File: src/rtl/noc_pkg.sv
// Shared NoC definitions for the ingress port and its flit FIFOs.
//   VC_BITS / FLIT_WIDTH : flit and virtual-channel widths
//   FLIT_VC_LSB          : position of the VC id inside a flit (just below valid)
//   credit_t             : credit return word {valid, vc}
package noc_pkg;

  localparam int unsigned VC_BITS     = 1;
  localparam int unsigned FLIT_WIDTH  = 16;
  localparam int unsigned FLIT_VC_LSB = FLIT_WIDTH - 1 - VC_BITS;

  typedef struct packed {
    logic               valid;
    logic [VC_BITS-1:0] vc;
  } credit_t;

endpackage

File: src/rtl/flit_fifo.sv
// Single-clock 1R1W flit FIFO with full/empty flags.
//   CLK, RST_N    : clock, asynchronous active-low reset
//   wrEn, wrData  : push request and data
//   rdEn, rdData  : pop request and head-of-queue data
//   full, empty   : occupancy flags
// A push into a full FIFO is accepted when a pop happens in the same cycle.
module flit_fifo #(
  parameter int unsigned DEPTH = 4,
  parameter int unsigned WIDTH = 16
) (
  input  logic             CLK,
  input  logic             RST_N,
  input  logic             wrEn,
  input  logic [WIDTH-1:0] wrData,
  input  logic             rdEn,
  output logic [WIDTH-1:0] rdData,
  output logic             full,
  output logic             empty
);

  localparam int unsigned PW = $clog2(DEPTH);
  localparam int unsigned CW = $clog2(DEPTH + 1);

  logic [WIDTH-1:0] mem [DEPTH];
  logic [PW-1:0]    wrPtr;
  logic [PW-1:0]    rdPtr;
  logic [CW-1:0]    count;
  logic             wrAcc;
  logic             rdAcc;

  always_comb begin
    full   = (count == CW'(DEPTH));
    empty  = (count == '0);
    rdAcc  = rdEn && !empty;
    wrAcc  = wrEn && (!full || rdAcc);
    rdData = mem[rdPtr];
  end

  always_ff @(posedge CLK) begin
    if (wrAcc) mem[wrPtr] <= wrData;
  end

  // DEPTH is a power of two, so the pointers wrap by natural overflow.
  always_ff @(posedge CLK or negedge RST_N) begin
    if (!RST_N) begin
      wrPtr <= '0;
      rdPtr <= '0;
      count <= '0;
    end else begin
      if (wrAcc) wrPtr <= wrPtr + PW'(1);
      if (rdAcc) rdPtr <= rdPtr + PW'(1);
      if (wrAcc && !rdAcc)      count <= count + CW'(1);
      else if (!wrAcc && rdAcc) count <= count - CW'(1);
    end
  end

endmodule

File: src/rtl/network_ingress_port.sv
// Network-side receiver of a send port: buffers flits per virtual channel,
// forwards them round-robin over a valid/ready link and returns one credit
// per forwarded flit.
//   CLK, RST_N                   : clock, asynchronous active-low reset
//   send_ports_putFlit_flit_in   : incoming flit, MSB = valid
//   EN_send_ports_putFlit        : enqueue strobe
//   send_ports_getCredits        : credit {valid, vc}, lowest VC with pending credit
//   EN_send_ports_getCredits     : sender takes the presented credit
//   out_flit / out_flit_valid / out_flit_ready : downstream handshake
//   overflow_err                 : sticky, a flit arrived for a full VC
module network_ingress_port
  import noc_pkg::*;
#(
  parameter int unsigned BUF_DEPTH = 4,
  parameter int unsigned NUM_VCS   = 2 ** VC_BITS
) (
  input  logic                  CLK,
  input  logic                  RST_N,
  input  logic [FLIT_WIDTH-1:0] send_ports_putFlit_flit_in,
  input  logic                  EN_send_ports_putFlit,
  output logic [VC_BITS:0]      send_ports_getCredits,
  input  logic                  EN_send_ports_getCredits,
  output logic [FLIT_WIDTH-1:0] out_flit,
  output logic                  out_flit_valid,
  input  logic                  out_flit_ready,
  output logic                  overflow_err
);

  localparam int unsigned CRW = $clog2(BUF_DEPTH + 1);

  logic [NUM_VCS-1:0]    fifoWr;
  logic [NUM_VCS-1:0]    fifoRd;
  logic [NUM_VCS-1:0]    fifoFull;
  logic [NUM_VCS-1:0]    fifoEmpty;
  logic [NUM_VCS-1:0]    crDec;
  logic [FLIT_WIDTH-1:0] fifoHead [NUM_VCS];
  logic [CRW-1:0]        pendingCr [NUM_VCS];

  logic [VC_BITS-1:0] inVc;
  logic [VC_BITS-1:0] rrPtr;
  logic [VC_BITS-1:0] rrSel;
  logic [VC_BITS-1:0] sel;
  logic [VC_BITS-1:0] heldVc;
  logic               holding;
  logic               putValid;
  logic               xfer;
  logic               crTake;
  logic               dropFlit;
  credit_t            credit;

  for (genvar v = 0; v < NUM_VCS; v++) begin : g_vc
    flit_fifo #(
      .DEPTH(BUF_DEPTH),
      .WIDTH(FLIT_WIDTH)
    ) uFifo (
      .CLK   (CLK),
      .RST_N (RST_N),
      .wrEn  (fifoWr[v]),
      .wrData(send_ports_putFlit_flit_in),
      .rdEn  (fifoRd[v]),
      .rdData(fifoHead[v]),
      .full  (fifoFull[v]),
      .empty (fifoEmpty[v])
    );
  end

  always_comb begin
    inVc     = send_ports_putFlit_flit_in[FLIT_VC_LSB +: VC_BITS];
    putValid = EN_send_ports_putFlit && send_ports_putFlit_flit_in[FLIT_WIDTH-1]
               && (32'(inVc) < NUM_VCS);
  end

  // Round-robin search starting at rrPtr (the VC after the last transfer).
  always_comb begin
    logic found;
    int unsigned idx;
    found = 1'b0;
    rrSel = rrPtr;
    for (int unsigned i = 0; i < NUM_VCS; i++) begin
      idx = (32'(rrPtr) + i) % NUM_VCS;
      if (!found && !fifoEmpty[idx]) begin
        found = 1'b1;
        rrSel = VC_BITS'(idx);
      end
    end
  end

  // A stalled offer stays pinned to its VC even if a higher-priority VC fills.
  always_comb begin
    sel            = holding ? heldVc : rrSel;
    out_flit_valid = ~&fifoEmpty;
    out_flit       = out_flit_valid ? fifoHead[sel] : '0;
    xfer           = out_flit_valid && out_flit_ready;
  end

  always_comb begin
    credit = '0;
    for (int unsigned i = 0; i < NUM_VCS; i++) begin
      if (!credit.valid && pendingCr[i] != '0) begin
        credit.valid = 1'b1;
        credit.vc    = VC_BITS'(i);
      end
    end
    send_ports_getCredits = credit;
    crTake                = EN_send_ports_getCredits && credit.valid;
  end

  always_comb begin
    fifoWr = '0;
    fifoRd = '0;
    crDec  = '0;
    for (int unsigned v = 0; v < NUM_VCS; v++) begin
      fifoWr[v] = putValid && (32'(inVc) == v);
      fifoRd[v] = xfer && (32'(sel) == v);
      crDec[v]  = crTake && (32'(credit.vc) == v);
    end
    dropFlit = putValid && fifoFull[inVc] && !fifoRd[inVc];
  end

  always_ff @(posedge CLK or negedge RST_N) begin
    if (!RST_N) begin
      rrPtr        <= '0;
      holding      <= 1'b0;
      heldVc       <= '0;
      overflow_err <= 1'b0;
      for (int unsigned v = 0; v < NUM_VCS; v++) pendingCr[v] <= '0;
    end else begin
      holding <= out_flit_valid && !out_flit_ready;
      heldVc  <= sel;
      if (xfer) rrPtr <= VC_BITS'((32'(sel) + 1) % NUM_VCS);
      if (dropFlit) overflow_err <= 1'b1;
      for (int unsigned v = 0; v < NUM_VCS; v++) begin
        if (fifoRd[v] && !crDec[v])      pendingCr[v] <= pendingCr[v] + CRW'(1);
        else if (!fifoRd[v] && crDec[v]) pendingCr[v] <= pendingCr[v] - CRW'(1);
      end
    end
  end

endmodule

File: config.mk
export PLATFORM = ihp-sg13g2
export DESIGN_NAME = network_ingress_port
export DESIGN_NICKNAME = d
export VERILOG_FILES = /design/src/rtl/noc_pkg.sv /design/src/rtl/flit_fifo.sv /design/src/rtl/network_ingress_port.sv
export SDC_FILE = /design/constraint.sdc
export NUM_CORES = 1
export LEC_CHECK = 0
export ABC_CLOCK_PERIOD_IN_PS = 4700
export BUFFER_PORTS_ARGS = -buffer_cell sg13g2_buf_2
export CAP_MARGIN = 15
export CORE_MARGIN = 17
export CORE_UTILIZATION = 45
export CTS_CLUSTER_SIZE = 8
export DETAILED_ROUTE_END_ITERATION = 12
export SYNTH_ARGS = -nofsm -noshare
export SYNTH_HDL_FRONTEND = slang
export SYNTH_HIERARCHICAL = 1
export SYNTH_SLANG_ARGS = --single-unit
File: constraint.sdc
create_clock -name CLK -period 4.7 [get_ports CLK]
set_input_delay 0.94 -clock CLK [delete_from_list [all_inputs] [get_ports CLK]]
set_output_delay 0.94 -clock CLK [all_outputs]
set_load 0.01 [all_outputs]
File: ihp-sg13g2_excerpts/config.mk
# Some lines of ihp-sg13g2/config.mk
# The design's config.mk overrides what is set with ?=.
export DONT_USE_CELLS += \
sg13g2_lgcp_1 \
sg13g2_sighold \
sg13g2_slgcp_1 \
sg13g2_dfrbp_2
export MIN_ROUTING_LAYER    ?= Metal2
export MAX_ROUTING_LAYER    ?= Metal5
File: ihp-sg13g2_excerpts/tech.lef
# Some lines of ihp-sg13g2/lef/sg13g2_tech.lef
LAYER Metal2
  TYPE ROUTING ;
  DIRECTION VERTICAL ;
  PITCH 0.48 ;
  WIDTH 0.20 ;
END Metal2
LAYER Metal3
  TYPE ROUTING ;
  DIRECTION HORIZONTAL ;
  PITCH 0.42 ;
  WIDTH 0.20 ;
END Metal3
LAYER Metal4
  TYPE ROUTING ;
  DIRECTION VERTICAL ;
  PITCH 0.48 ;
  WIDTH 0.20 ;
END Metal4
LAYER Metal5
  TYPE ROUTING ;
  DIRECTION HORIZONTAL ;
  PITCH 0.42 ;
  WIDTH 0.20 ;
END Metal5
# Some lines of ihp-sg13g2/lef/sg13g2_stdcell.lef
SITE CoreSite
  CLASS CORE ;
  SIZE 0.48 BY 3.78 ;
END CoreSite
File: ihp-sg13g2_excerpts/setRC.tcl
# Some lines of ihp-sg13g2/setRC.tcl
# Resistance in kohm and capacitance in pF, per um of wire. Final timing uses extracted values instead.
set_layer_rc -layer Metal2 -resistance 2.53519E-03 -capacitance 1.69121E-04
set_layer_rc -layer Metal3 -resistance 1.54329E-03 -capacitance 1.82832E-04
set_layer_rc -layer Metal4 -resistance 6.31424E-04 -capacitance 1.66454E-04
set_layer_rc -layer Metal5 -resistance 6.84051E-04 -capacitance 8.57431E-05
set_wire_rc -signal -resistance 2.07259E-03 -capacitance 1.73072E-04
set_wire_rc -clock -resistance 2.48603E-03 -capacitance 1.44812E-04
File: ihp-sg13g2_excerpts/cells.lib
/* An excerpt, not the whole library; the values are those that the flow read. Cells: for some kinds
   of gate, the type with the most instances after synthesis of the first run. It also covers part
   of the worst setup path after synthesis of the first run. Some of that path's arcs have their
   delay table, with only the index points near the path's slews and loads. Other cells, attributes
   and tables are omitted. */
/* ihp-sg13g2/lib/sg13g2_stdcell_typ_1p20V_25C.lib */
library (sg13g2_stdcell_typ_1p20V_25C) {
  delay_model : table_lookup;
  capacitive_load_unit (1,pf);
  leakage_power_unit : "1pW";
  time_unit : "1ns";
  voltage_unit : "1V";
  input_threshold_pct_fall : 50;
  input_threshold_pct_rise : 50;
  nom_temperature : 25;
  nom_voltage : 1.2;
  output_threshold_pct_fall : 50;
  output_threshold_pct_rise : 50;
  slew_lower_threshold_pct_fall : 20;
  slew_lower_threshold_pct_rise : 20;
  slew_upper_threshold_pct_fall : 80;
  slew_upper_threshold_pct_rise : 80;
  operating_conditions (sg13g2_stdcell_typ_1p20V_25C) {
    process : 1;
    temperature : 25;
    voltage : 1.2;
  }
  lu_table_template (TIMING_DELAY_7x7ds1) {
    variable_1 : input_net_transition;
    variable_2 : total_output_net_capacitance;
  }
  cell (sg13g2_a21oi_1) {
    area : 9.072;
    cell_leakage_power : 114.477;
    pin (Y) {
      direction : "output";
      function : "!((A1*A2)+B1)";
      timing () {
        related_pin : "A2";
        timing_sense : negative_unate;
        timing_type : combinational;
        cell_rise (TIMING_DELAY_7x7ds1) {
          index_1 ("0.0186, 0.0966");
          index_2 ("0.001, 0.0234");
          values ( \
            "0.0549455, 0.186451", \
            "0.0831245, 0.219637" \
          );
        }
      }
    }
    pin (A1) {
      direction : "input";
      capacitance : 0.00301392;
    }
    pin (A2) {
      direction : "input";
      capacitance : 0.00304949;
    }
    pin (B1) {
      direction : "input";
      capacitance : 0.00287829;
    }
  }
  cell (sg13g2_buf_2) {
    area : 9.072;
    pin (X) {
      direction : "output";
      function : "A";
      timing () {
        related_pin : "A";
        timing_sense : positive_unate;
        timing_type : combinational;
        cell_rise (TIMING_DELAY_7x7ds1) {
          index_1 ("0.0186, 0.0966");
          index_2 ("0.001, 0.0468, 0.078");
          values ( \
            "0.0560683, 0.126202, 0.169967", \
            "0.0935084, 0.164723, 0.20844" \
          );
        }
      }
    }
    pin (A) {
      direction : "input";
      capacitance : 0.00261926;
    }
  }
  cell (sg13g2_dfrbpq_1) {
    area : 48.9888;
    cell_leakage_power : 510.516;
    pin (Q) {
      direction : "output";
      function : "IQ";
      timing () {
        related_pin : "CLK";
        timing_sense : non_unate;
        timing_type : rising_edge;
        cell_fall (TIMING_DELAY_7x7ds1) {
          index_1 ("0.0186, 0.0966, 0.174");
          index_2 ("0.0234, 0.039, 0.0648");
          values ( \
            "0.209118, 0.243731, 0.300859", \
            "0.246853, 0.281603, 0.338701", \
            "0.272107, 0.306819, 0.363899" \
          );
        }
      }
    }
    pin (CLK) {
      direction : "input";
      capacitance : 0.00276968;
    }
    pin (D) {
      direction : "input";
      capacitance : 0.00141962;
    }
    pin (RESET_B) {
      direction : "input";
      capacitance : 0.00508666;
    }
    ff (IQ,IQN) {
      clear : "RESET_B'";
      clocked_on : "CLK";
      next_state : "D";
    }
  }
  cell (sg13g2_inv_2) {
    area : 7.2576;
    pin (Y) {
      direction : "output";
      function : "!(A)";
      timing () {
        related_pin : "A";
        timing_sense : negative_unate;
        timing_type : combinational;
        cell_rise (TIMING_DELAY_7x7ds1) {
          index_1 ("0.0186, 0.0966");
          index_2 ("0.001, 0.0468");
          values ( \
            "0.0178818, 0.0843021", \
            "0.0336635, 0.126716" \
          );
        }
      }
    }
    pin (A) {
      direction : "input";
      capacitance : 0.00567488;
    }
  }
  cell (sg13g2_mux2_1) {
    area : 18.144;
    cell_leakage_power : 246.339;
    pin (X) {
      direction : "output";
      function : "(!S*A0)+(S*A1)";
    }
    pin (A0) {
      direction : "input";
      capacitance : 0.00278055;
    }
    pin (A1) {
      direction : "input";
      capacitance : 0.00288461;
    }
    pin (S) {
      direction : "input";
      capacitance : 0.00505031;
    }
  }
  cell (sg13g2_nand2_1) {
    area : 7.2576;
    cell_leakage_power : 81.2456;
    pin (Y) {
      direction : "output";
      function : "!(A*B)";
      timing () {
        related_pin : "B";
        timing_sense : negative_unate;
        timing_type : combinational;
        cell_fall (TIMING_DELAY_7x7ds1) {
          index_1 ("0.0186, 0.0966");
          index_2 ("0.001, 0.0234, 0.039");
          values ( \
            "0.0350609, 0.128175, 0.191859", \
            "0.0596944, 0.16506, 0.229528" \
          );
        }
      }
    }
    pin (A) {
      direction : "input";
      capacitance : 0.00288593;
    }
    pin (B) {
      direction : "input";
      capacitance : 0.00297812;
    }
  }
  cell (sg13g2_nor2_1) {
    area : 7.2576;
    cell_leakage_power : 82.9235;
    pin (Y) {
      direction : "output";
      function : "!(A+B)";
    }
    pin (A) {
      direction : "input";
      capacitance : 0.00304068;
    }
    pin (B) {
      direction : "input";
      capacitance : 0.00291906;
    }
  }
  cell (sg13g2_nor2_2) {
    area : 10.8864;
    pin (Y) {
      direction : "output";
      function : "!(A+B)";
      timing () {
        related_pin : "A";
        timing_sense : negative_unate;
        timing_type : combinational;
        cell_fall (TIMING_DELAY_7x7ds1) {
          index_1 ("0.174, 0.3294, 0.6408");
          index_2 ("0.001, 0.0234, 0.039");
          values ( \
            "0.0630889, 0.119788, 0.147083", \
            "0.0821447, 0.160538, 0.196736", \
            "0.107761, 0.21851, 0.269656" \
          );
        }
      }
    }
    pin (A) {
      direction : "input";
      capacitance : 0.00580332;
    }
    pin (B) {
      direction : "input";
      capacitance : 0.00560432;
    }
  }
}
* The excerpt's cells in the synthesized netlist of the first run *
cells by type
  library cell      number  area (um2)
  dfrbpq_1          152     7,446.3
  mux2_1            115     2,086.6
  nand2_1           45      326.6
  a21oi_1           22      199.6
  nor2_1            16      116.1
  buf_2             7       63.5
  nor2_2            3       32.7
  inv_2             1       7.3
  other types (30)  176     3,251.3
  all cells         537     13,529.9

* Worst setup path after synthesis of the first run, arc by arc *
No wires, ideal clock.

start of the path
  kind = register to output
  launch clock arrival = 0.0000 ns

arc by arc
  library cell  arc       transitions   input slew (ns)  load (pF)  arc delay (ns)
  dfrbpq_1      CLK -> Q  rise -> fall  0.0000           0.0258     0.2053
  nor3_1        A -> Y    fall -> rise  0.0857           0.0195     0.2646
  nor2_2        A -> Y    rise -> fall  0.2785           0.0081     0.0986
  nor2_1        B -> Y    fall -> rise  0.0680           0.0062     0.0823
  a21oi_2       A2 -> Y   rise -> fall  0.0773           0.0253     0.1171
  inv_2         A -> Y    fall -> rise  0.0946           0.0243     0.0803
  buf_2         A -> X    rise -> rise  0.0678           0.0293     0.1234
  nand2_1       B -> Y    rise -> fall  0.0710           0.0030     0.0607
  a21oi_1       A2 -> Y   fall -> rise  0.0354           0.0100     0.1143

at the end point
  data arrival time = 1.1467 ns
  data required time = 3.7600 ns
  setup slack = 2.6133 ns

==> results of run 1 <==
-- sequential cells by signal, indices dropped and copies added, names as in the netlist --
register          flops
g_vc.uFifo/wrPtr      4
g_vc.uFifo/mem      128
holding               1
overflow_err          1
rrPtr                 1
g_vc.uFifo/rdPtr      4
g_vc.uFifo/count      6
heldVc                1
pendingCr             6
-- stage by stage --
step / hold slack, ns / instance area (um2) / power [mW]
finish: 0.294 / 16000 / 5.76
global route: 0.305 / 16000 / 6.03
CTS: 0.299 / 16000 / 5.81
detailed placement: 0.290 / 14400 / 4.34
global placement: 0.275 / 14400 / 4.28
floorplan: 0.260 / 14400 / 3.91
-- per-layer routing --
metal | global-route usage, % | routed length (um) | up-vias
Metal5 | 0 | 0 | -
Metal4 | 0.340 | 437 | 0
Metal3 | 12.0 | 10300 | 62
Metal2 | 17.8 | 12500 | 2112
Metal1 | - | - | 2417
-- final cells by class --
cell class	instances	area (um2)	share of cell area (%)
inverters	10	56.2	0.352
multi-input cells	341	5330	33.4
tie cells	128	929	5.82
flip-flops and latches	152	7450	46.6
clock buffers	49	1500	9.42
repair buffers	81	660	4.14
clock inverters	8	43.5	0.273
-- synth_stat cells (2+ instances only) --
cell        n
xnor2_1     8
nand2_2     2
mux4_1     32
nand3_1     4
nand3b_1    7
dfrbpq_1  152
and2_1      9
nor2_2      3
and4_1      3
nor2b_1    10
tiehi       2
inv_1       9
mux2_1    115
nand2_1    45
a221oi_1    3
buf_4       6
and3_1      2
nand2b_1    5
buf_16      7
a21oi_1    22
nand4_1     2
xor2_1      6
buf_8       8
nor2b_2     3
a21oi_2     3
buf_2       7
o21ai_1     9
a22oi_1     2
mux2_2     15
nor3_1     10
buf_1       4
nor2_1     16
-- path summary, 6_finish.rpt --
| kind | start | endpoint | cells past startpoint |
|---|---|---|---|
| min in group asynchronous | RST_N | pendingCr[0] | 1 |
| max in group asynchronous | RST_N | g_vc[1].uFifo/wrPtr[1] | 3 |
| max | g_vc[0].uFifo/count[0] | out_flit[15] | 10 |
| min | pendingCr[2] | pendingCr[2] | 1 |
| max reg2reg | g_vc[0].uFifo/count[0] | g_vc[1].uFifo/mem[0][5] | 10 |
| min reg2reg | pendingCr[2] | pendingCr[2] | 1 |
-- where the power goes --
| group | switching [mW] | internal, mW | total [mW] |
|---|---|---|---|
| sequential | 0.269 | 2.59 | 2.86 |
| combinational | 0.591 | 0.858 | 1.45 |
| clock | 0.439 | 1.01 | 1.45 |
-- cell families after synthesis --
group	Yosys count	synth area share, %
AND/OR/NAND/NOR	126	8.34
flip-flops	152	55.0
AO/OA/AOI/OAI	39	2.88
other	2	0.107
multiplexers	162	26.6
buffers and inverters	42	5.48
XOR/XNOR	14	1.50
-- worst max-delay path: stages, from the launching register on --
cell	delay [ns]
dfrbpq_1	0.24
nor3_1	0.35
nor2_2	0.13
nor2_1	0.12
a21oi_2	0.14
inv_2	0.08
buf_1	0.19
buf_1	0.19
nand2_1	0.08
a21oi_1	0.12
buf_2	0.12
==> key figures, run 1 <==
Placed design
  • Number of port buffers: 40
  • DP Worst Slack: ~2.0 ns
  • GPL Wtd Cong: approximately 0.47
  • Placed Instances: roughly 710
  • Hpwl dp: between 15000 and 20000 um

Clock tree
  • # H-tree levels: 5
  • Post_cts resized: 0
  • Cts hold-fix bufs: 0
  • Clock-pin slew on the worst setup and hold paths: about 0.03 ns
  • CTS Buf Count: 49
  • TritonCTS clock tree: done
  • Worst skew pair latency: roughly 0.37 ns
  • Clock Tree Buf Depth: 3
  • CTS root buf: buf_8
  • CTS Sinks: around 150
  • Post-CTS Setup Bufs: 0

Timing
  • Max-fanout violation count: 1
  • Final Hold Vio Count: 0
  • FMAX: roughly 0.32 GHz
  • Final worst setup slack: 1.62 ns
  • Slew headroom: around 80%
  • Clock skew: ~0.0057 ns
  • Max-slew violations: 0
  • Least-Margin Pin Slew: just over 0.5 ns
  • Tcrit/Tclk final: 65.5%
  • RSZ-0062 raised after global routing: false
  • Setup TNS: 0 ns
  • Final setup fails: 0
  • Post-layout minimum cycle time: ~3.1 ns

Yosys
  • Primary FF master, synth: dfrbpq_1
  • #FFs+latches synth: 152
  • Most area-consuming cells after synthesis: dfrbpq_1, mux2_1, mux4_1
  • Synth Instances: about 540
  • Yosys top cell area share: a little under three fifths
  • Netlist Area Pre-Place: 0.0135 mm2
  • Synth unique cells: 38
  • Syn avg cell area: approximately 25 um2
  • Synth area leader: dfrbpq_1
  • Synth Warn #: 5
  • Sequential fraction of the synthesis area: between 50% and 60%

Finish
  • Fillers: 1523
  • Non-Filler Instances: slightly below 800
  • Antenna cells: 0
  • Final #Nets: 784
  • Commonest non-fill, non-tap cell in the layout: dfrbpq_1
  • Share of cells above drive strength 1: between 10% and 20%
  • Most frequent cells in the layout: dfrbpq_1, tiehi, mux2_1
  • Area Overhead vs Synth: 18.0%
  • Final core occ: between 50% and 60%

Status
  • Failing checks: fanout limit
  • Outcome: finished, violations left

Min path
  • Hold crit path type: flip-flop to flip-flop

Setup path
  • CP required: 3.76 ns
  • CP Max Fanout: 8
  • Kind of end point of the critical path: output port
  • Kind of critical path: flip-flop to output port
  • Critical Path AT: roughly 2.1 ns
  • Startpoint types: flip-flop
  • R2R setup slack: roughly 2.1 ns

Global routing
  • Overall Global Routing Usage: under 10%
  • Global-route wire length before repair: around 36000 um
  • Pin count of the biggest net entering global routing: 17
  • Vias in the first global route: approximately 5100
  • Grt total ovfl: 0
  • Initial antenna violation count: 0

Detailed routing
  • Routed len/inst: 30.2 um
  • Detail Route Antenna Nets: 0
  • Total Wirelength: around 23000 um
  • Pre-antenna DRT Iters: 4
  • Vias per cell: 5.97
  • Total number of vias: 4591
  • Drt drc: 0
  • Initial drt markers: around 120

Floorplanning
  • Core Region: ~0.029 mm2
  • Die span in y: between 200 and 250 um
  • Die ar.: around 0.043 mm2
  • Die width: 207 um
  • Std cell rows: 45
  • Num ports: 41
  • Starting Density: 46.0%
  • Tapcells inserted: 0

Power and ir drop
  • Leak pwr: 954 nW
  • Max VDD drop: ~3.8 mV
  • Power Dens Cells: ~360 mW/mm2

Job
  • Max_cap viols: 0
Note: power is estimated with default switching activity, not from simulation.
==> inputs of run 2 (changes only) <==
--- a/config.mk
+++ b/config.mk
@@ -5,7 +5,8 @@
 export SDC_FILE = /design/constraint.sdc
 export NUM_CORES = 1
 export LEC_CHECK = 0
-export ABC_CLOCK_PERIOD_IN_PS = 4700
+export ABC_AREA = 1
+export ABC_CLOCK_PERIOD_IN_PS = 3000
 export BUFFER_PORTS_ARGS = -buffer_cell sg13g2_buf_2
 export CAP_MARGIN = 15
 export CORE_MARGIN = 17
==> constraint.sdc (replaced) <==
create_clock -name CLK -period 3 [get_ports CLK]
set_input_delay 0.6 -clock CLK [delete_from_list [all_inputs] [get_ports CLK]]
set_output_delay 0.6 -clock CLK [all_outputs]
set_load 0.01 [all_outputs]
==> run 2 against run 1 <==
The flow still finishes with violations (fanout limit). Combinational power rose by 57%. Register-to-register slack got worse by 1.3 ns. Setup slack got worse by 1.2 ns. Sequential power rose by 55%. Design area rose by 3.5%. Non-clock buffer count rose by 27. Worst hold slack got worse by 0.017 ns. Critical path depth rose by 3. Synthesized cell count rose by 59%. Global-route usage rose by 0.14 points. Critical path type unchanged. Largest power group unchanged.
==> key figures, run 2 <==
Yosys
  • Primary FF master, synth: dfrbpq_1 (unchanged)
  • Most area-consuming cells after synthesis: dfrbpq_1, nand2_1, o21ai_1 (was dfrbpq_1, mux2_1, mux4_1)
  • Yosys top cell area share: 53.9% (was 55.0%)
  • #FFs+latches synth: 152 (unchanged)
  • Netlist Area Pre-Place: 0.0138 mm2 (was 0.0135 mm2)
  • Synth Warn #: 5 (unchanged)
  • Most frequent cell after synthesis: nand2_1 (was dfrbpq_1)
  • Syn avg cell area: 16.2 um2 (was 25.2 um2)
  • Synth unique cells: 29 (was 38)
  • Synth area leader: dfrbpq_1 (unchanged)
  • Synth Instances: 854 (was 537)
  • Sequential fraction of the synthesis area: 53.9% (was 55.0%)
  • Top cells by count, synth: nand2_1, dfrbpq_1, o21ai_1 (was dfrbpq_1, mux2_1, nand2_1)

Setup path
  • Reg2Reg Launch Point: g_vc[1].uFifo/count[0] (was g_vc[0].uFifo/count[0])
  • CP required: 2.40 ns (was 3.76 ns)
  • Startpoint types: flip-flop (unchanged)
  • Critical Path Start: g_vc[0].uFifo/count[0] (unchanged)
  • CP Max Fanout: 8 (unchanged)
  • Kind of end point of the critical path: output port (unchanged)
  • Kind of critical path: flip-flop to output port (unchanged)
  • Critical Path AT: 1.97 ns (was 2.14 ns)

Detailed routing
  • Metal4 WL post-DR: 476 um (was 437 um)
  • Pre-antenna DRT Iters: 4 (unchanged)
  • Detail Route Antenna Nets: 0 (unchanged)
  • Drt drc: 0 (unchanged)
  • Vias per cell: 5.51 (was 5.97)
  • Wire length on Metal3: 10900 um (was 10300 um)
  • Total number of vias: 6036 (was 4591)
  • Initial drt markers: 274 (was 123)
  • DR top layer: Metal5 (was Metal4)
  • Routed len/inst: 22.2 um (was 30.2 um)
  • Total Wirelength: 24400 um (was 23200 um)
  • WL Metal2: 13000 um (was 12500 um)

Timing
  • Tcrit/Tclk final: around 86%
  • Clock skew: 0.00444 ns (was 0.00575 ns)
  • Final Hold Vio Count: 0 (unchanged)
  • RSZ-0062 raised after global routing: false (unchanged)
  • Slew headroom: 85.5% (was 79.6%)
  • Final setup fails: 0 (unchanged)
  • Hold WS: 0.277 ns (was 0.294 ns)
  • Max-fanout violation count: 1 (unchanged)
  • Least-Margin Pin Slew: 0.363 ns (was 0.511 ns)
  • Post-layout minimum cycle time: 2.57 ns
  • Setup TNS: 0 ns (unchanged)
  • Max-slew violations: 0 (unchanged)
  • FMAX: about 0.4 GHz

Global routing
  • Grt total ovfl: 0 (unchanged)
  • Initial antenna violation count: 0 (unchanged)
  • Pin count of the biggest net entering global routing: 17 (unchanged)
  • Global-route wire length before repair: 38800 um (was 36000 um)
  • Overall Global Routing Usage: 7.53% (was 7.38%)
  • Vias in the first global route: 6162 (was 5065)

Clock tree
  • TritonCTS clock tree: done (unchanged)
  • Cts hold-fix bufs: 0 (unchanged)
  • CTS root buf: buf_8 (unchanged)
  • Post-CTS Setup Bufs: 0 (unchanged)
  • Clock-pin slew on the worst setup and hold paths: 0.03 ns (about the same)
  • Clock Tree Buf Depth: 3 (unchanged)
  • CTS Buf Count: 49 (unchanged)
  • Post_cts resized: 0 (unchanged)
  • Worst skew pair latency: 0.37 ns (about the same)
  • CTS Sinks: 152 (unchanged)
  • # H-tree levels: 5 (unchanged)

Floorplanning
  • Tapcells inserted: 0 (unchanged)
  • Die width: 209 um (was 207 um)
  • Die span in y: 209 um (was 207 um)
  • Die ar.: 0.0438 mm2 (was 0.0430 mm2)
  • Num ports: 41 (unchanged)
  • Std cell rows: 45 (unchanged)
  • Core Region: 0.0297 mm2 (was 0.0294 mm2)
  • Starting Density: 46.5% (was 46.0%)

Min path
  • Worst hold path startpoint: pendingCr[5] (was pendingCr[2])
  • Hold crit path type: flip-flop to flip-flop (unchanged)

Status
  • Outcome: finished, violations left (unchanged)
  • Failing checks: fanout limit (unchanged)

Job
  • Max_cap viols: 0 (unchanged)

Placed design
  • Number of port buffers: 40 (unchanged)
  • GPL Wtd Cong: 0.461 (was 0.471)
  • Placed Instances: 1039 (was 712)
  • Hpwl dp: 18300 um (was 16800 um)

Power and ir drop
  • Power Dens Cells: 545 mW/mm2 (was 361 mW/mm2)
  • Total Power: 9.00 mW (was 5.76 mW)
  • Max VDD drop: 11.6 mV (was 3.76 mV)
  • Leak pwr: 922 nW (was 954 nW)

Finish
  • Non-Filler Instances: 1096 (was 769)
  • Final core occ: 55.6% (was 54.3%)
  • Largest Register: g_vc.uFifo/mem (unchanged)
  • Most frequent cells in the layout: nand2_1, dfrbpq_1, tiehi (was dfrbpq_1, tiehi, mux2_1)
  • Area Overhead vs Synth: 19.5% (was 18.0%)
  • Largest registers: g_vc.uFifo/mem (128), g_vc.uFifo/count (6), pendingCr (6) (unchanged)
  • Commonest non-fill, non-tap cell in the layout: nand2_1 (was dfrbpq_1)
  • Number of flip-flops in the largest register: 128 (unchanged)
  • Antenna cells: 0 (unchanged)
  • Share of cells above drive strength 1: 17.0% (was 15.3%)
  • Final #Nets: 1111 (was 784)
run 2: cell types whose count changed in the layout (fill, tap and decap cells not counted), moves of 32 or more:
cell     previous run  this run
a21oi_2             3        42
mux2_1            115         0
inv_1              17        89
nand2_1            45       173
nor2_2              3        38
mux4_1             32         0
o21ai_1             9        98
a21oi_1            22        91
run 2: path summary, 6_finish.rpt:
path,cells after the start,slack [ns],to
setup / recovery,13,0.43,out_flit[10]
hold / removal,1,0.28,pendingCr[5]
setup reg to reg,16,0.81,g_vc[0].uFifo/mem[0][7]
hold reg to reg,1,0.28,pendingCr[5]
max in group asynchronous,3,1.98,g_vc[0].uFifo/count[2]
min in group asynchronous,1,0.47,g_vc[1].uFifo/wrPtr[1]
run 2: area by class of cell:
cell class	count	area, um2
Multi-Input combinational cell	569	5280
Clock inverter	8	43.5
Inverter	82	459
Sequential cell	152	7450
Fill cell	1641	13200
Clock buffer	49	1500
Tie cell	128	929
Timing Repair Buffer	108	864
run 2: power breakdown:
part	internal, mW	total, mW	switching, mW
registers	4.06	4.44	0.380
logic	0.913	2.27	1.36
clock network	1.59	2.29	0.707
total	6.56	9.00	2.45
run 2: worst max-delay path, stage by stage, from the launching register on:
cell and delay [ns]:
dfrbpq_1 0.19, nor2_2 0.10, inv_1 0.07, nor2_1 0.12, inv_1 0.07, a21oi_1 0.08
nand2_1 0.09, nand2_2 0.10, buf_1 0.16, buf_1 0.19, buf_1 0.18, o21ai_1 0.08
a21oi_1 0.08, buf_2 0.10
run 2: per-layer routing:
metal	track usage, %	vias up
Metal5	0	-
Metal3	12.3	76
Metal4	0	3
Metal1	-	3274
Metal2	18.5	2683
run 2: per-stage QoR:
step                      instance area (um2)  worst slack, ns
after global placement                  15000            0.880
after detailed placement                15000            0.827
final                                   16500            0.430
after global routing                    16500            0.221
after CTS                               16500            0.423
after floorplan                         14700             1.35
run 2: cell families after synthesis:
kind of cell	count (synthesis)	synth area share, %
compound gates	264	19.4
xor+xnor	15	1.57
buf+inv	131	7.85
flops	152	53.9
other cells	2	0.105
simple gates	290	17.2
==> inputs of run 3 (changes only) <==
--- a/config.mk
+++ b/config.mk
@@ -5,7 +5,7 @@
 export SDC_FILE = /design/constraint.sdc
 export NUM_CORES = 1
 export LEC_CHECK = 0
-export ABC_AREA = 1
+export ABC_AREA = 0
 export ABC_CLOCK_PERIOD_IN_PS = 3000
 export BUFFER_PORTS_ARGS = -buffer_cell sg13g2_buf_2
 export CAP_MARGIN = 15
==> run 3 against run 2 <==
Clock power about the same. The run still ends with fanout limit unresolved. Non-clock buffer count decreased by 25. Sequential power about the same. Via count decreased by 24%. Setup slack improved by 0.081 ns. Cell count decreased by 30%. Largest power group unchanged. Count of clock-buffer cells in the layout unchanged. Flip-flop and latch count unchanged. Core utilization decreased by 1.2 points. Total power increased by 0.36%. Critical path type unchanged. Fmax increased by 3.2%.
==> key figures, run 3 (synthesis gave the netlist of run 1 again) <==
Floorplanning
  • Starting Density: 46.0% (was 46.5%)
  • Tapcells inserted: 0 (unchanged)
  • Die ar.: 0.0430 mm2 (was 0.0438 mm2)
  • Std cell rows: 45 (unchanged)
  • Die width: 207 um (was 209 um)
  • Die span in y: 207 um (was 209 um)
  • Num ports: 41 (unchanged)
  • Core Region: 0.0294 mm2 (was 0.0297 mm2)

Detailed routing
  • Pre-antenna DRT Iters: 4 (unchanged)
  • Total Wirelength: 23300 um (was 24400 um)
  • Metal4 WL post-DR: 540 um (was 476 um)
  • Routed len/inst: 30.2 um (was 22.2 um)
  • Vias per cell: 5.98 (was 5.51)
  • WL Metal2: 12400 um (was 13000 um)
  • Drt drc: 0 (unchanged)
  • Total number of vias: 4613 (was 6036)
  • Wire length on Metal3: 10400 um (was 10900 um)
  • Detail Route Antenna Nets: 0 (unchanged)
  • Initial drt markers: 249 (was 274)

Clock tree
  • Post_cts resized: 0 (unchanged)
  • Clock Tree Buf Depth: 3 (unchanged)
  • Clock-pin slew on the worst setup and hold paths: 0.03 ns (about the same)
  • Cts hold-fix bufs: 0 (unchanged)
  • TritonCTS clock tree: done (unchanged)
  • CTS Sinks: 152 (unchanged)
  • Post-CTS Setup Bufs: 0 (unchanged)
  • Worst skew pair latency: 0.37 ns (about the same)
  • CTS root buf: buf_8 (unchanged)
  • CTS Buf Count: 49 (unchanged)
  • # H-tree levels: 5 (unchanged)

Placed design
  • Hpwl dp: 16500 um (was 18300 um)
  • Number of port buffers: 40 (unchanged)
  • GPL Wtd Cong: 0.468 (was 0.461)
  • Placed instance area: 0.0144 mm2 (was 0.0150 mm2)

Global routing
  • Initial antenna violation count: 0 (unchanged)
  • Overall Global Routing Usage: 7.51% (was 7.53%)
  • Pin count of the biggest net entering global routing: 17 (unchanged)
  • Grt total ovfl: 0 (unchanged)
  • Vias in the first global route: 5038 (was 6162)
  • Global-route wire length before repair: 36100 um (was 38800 um)

Power and ir drop
  • Max VDD drop: 5.86 mV (was 11.6 mV)
  • Power Dens Cells: 565 mW/mm2 (was 545 mW/mm2)
  • Total Power: 9.04 mW (was 9.00 mW)
  • Leak pwr: 950 nW (was 922 nW)

Timing
  • Final setup fails: 0 (unchanged)
  • Clock skew: 0.00469 ns (was 0.00444 ns)
  • Least-Margin Pin Slew: 0.500 ns (was 0.363 ns)
  • Max-fanout violation count: 1 (unchanged)
  • Final Hold Vio Count: 0 (unchanged)
  • Max-slew violations: 0 (unchanged)
  • Tcrit/Tclk final: 83.0% (was 85.7%)
  • Post-layout minimum cycle time: 2.49 ns (was 2.57 ns)
  • FMAX: 0.402 GHz (was 0.389 GHz)
  • Setup TNS: 0 ns (unchanged)
  • Slew headroom: 80.1% (was 85.5%)
  • RSZ-0062 raised after global routing: false (unchanged)

Finish
  • Post-route design area: 0.0160 mm2 (was 0.0165 mm2)
  • Number of flip-flops in the largest register: 128 (unchanged)
  • Final #Nets: 786 (was 1111)
  • Most frequent cells in the layout: dfrbpq_1, tiehi, mux2_1 (was nand2_1, dfrbpq_1, tiehi)
  • Fillers: 1533 (was 1641)
  • Largest registers: g_vc.uFifo/mem (128), g_vc.uFifo/count (6), pendingCr (6) (unchanged)
  • Antenna cells: 0 (unchanged)
  • Commonest non-fill, non-tap cell in the layout: dfrbpq_1 (was nand2_1)
  • Area Overhead vs Synth: 18.1% (was 19.5%)
  • Largest Register: g_vc.uFifo/mem (unchanged)
  • Share of cells above drive strength 1: 15.3% (was 17.0%)

Setup path
  • Critical Path AT: 1.89 ns (was 1.97 ns)
  • CP required: 2.40 ns (about the same)
  • CP Max Fanout: 8 (unchanged)
  • Kind of critical path: flip-flop to output port (unchanged)
  • Startpoint types: flip-flop (unchanged)
  • Kind of end point of the critical path: output port (unchanged)
  • Reg2reg path depth: 9 (was 16)

Status
  • Failing checks: fanout limit (unchanged)
  • Outcome: finished, violations left (unchanged)

Min path
  • Hold crit path type: flip-flop to flip-flop (unchanged)
  • Hold depth: 1 (unchanged)

Job
  • Max_cap viols: 0 (unchanged)
-- run 3: layout make-up --
cell class                      instances  area [um2]  share of cell area [%]
Sequential cell                       152        7450                    46.6
Multi-Input combinational cell        341        5330                    33.3
Clock buffer                           49        1500                    9.41
Tie cell                              128         929                    5.81
Timing Repair Buffer                   83         675                    4.22
Inverter                               10        56.2                   0.352
Clock inverter                          8        43.5                   0.272
-- run 3: path summary, 6_finish.rpt --
check,endpoint,slack [ns],startpoint
min in group asynchronous,rrPtr,0.68,RST_N
max in group asynchronous,g_vc[0].uFifo/rdPtr[1],2.28,RST_N
setup reg to reg,g_vc[0].uFifo/mem[0][13],0.94,g_vc[0].uFifo/count[1]
hold / removal,pendingCr[2],0.29,pendingCr[2]
hold reg to reg,pendingCr[2],0.29,pendingCr[2]
setup / recovery,out_flit[13],0.51,g_vc[0].uFifo/count[1]
-- run 3: routing by layer --
| layer | track usage [%] | share of wire (%) | vias up |
|---|---|---|---|
| Metal1 | - | - | 2424 |
| Metal2 | 18.4 | 53 | 2140 |
| Metal3 | 12.1 | 45 | 49 |
| Metal4 | 0.175 | 2.3 | 0 |
| Metal5 | 0 | 0 | - |
-- run 3: worst max-delay path: stages (launching register included) --
cell	delay, ns
dfrbpq_1	0.24
nor3_1	0.31
nor2_2	0.12
nor2_1	0.09
a21oi_2	0.11
inv_2	0.08
buf_1	0.24
nand2_1	0.10
a21oi_1	0.10
buf_2	0.12
-- run 3: through the flow --
step | worst slack [ns] | hold WS [ns] | cells | util, %
CTS | 0.462 | 0.288 | 771 | 54.4
global placement | 0.933 | 0.275 | 714 | 49.1
global route | 0.265 | 0.298 | 771 | 54.4
detailed placement | 0.868 | 0.278 | 714 | 49.1
finish | 0.511 | 0.291 | 771 | 54.4
floorplan | 1.24 | 0.260 | 663 | -
-- run 3: report_power, final --
group | internal [mW] | switching (mW)
combinational | 1.34 | 0.957
clock | 1.59 | 0.690
sequential | 4.06 | 0.396
total | 6.99 | 2.04
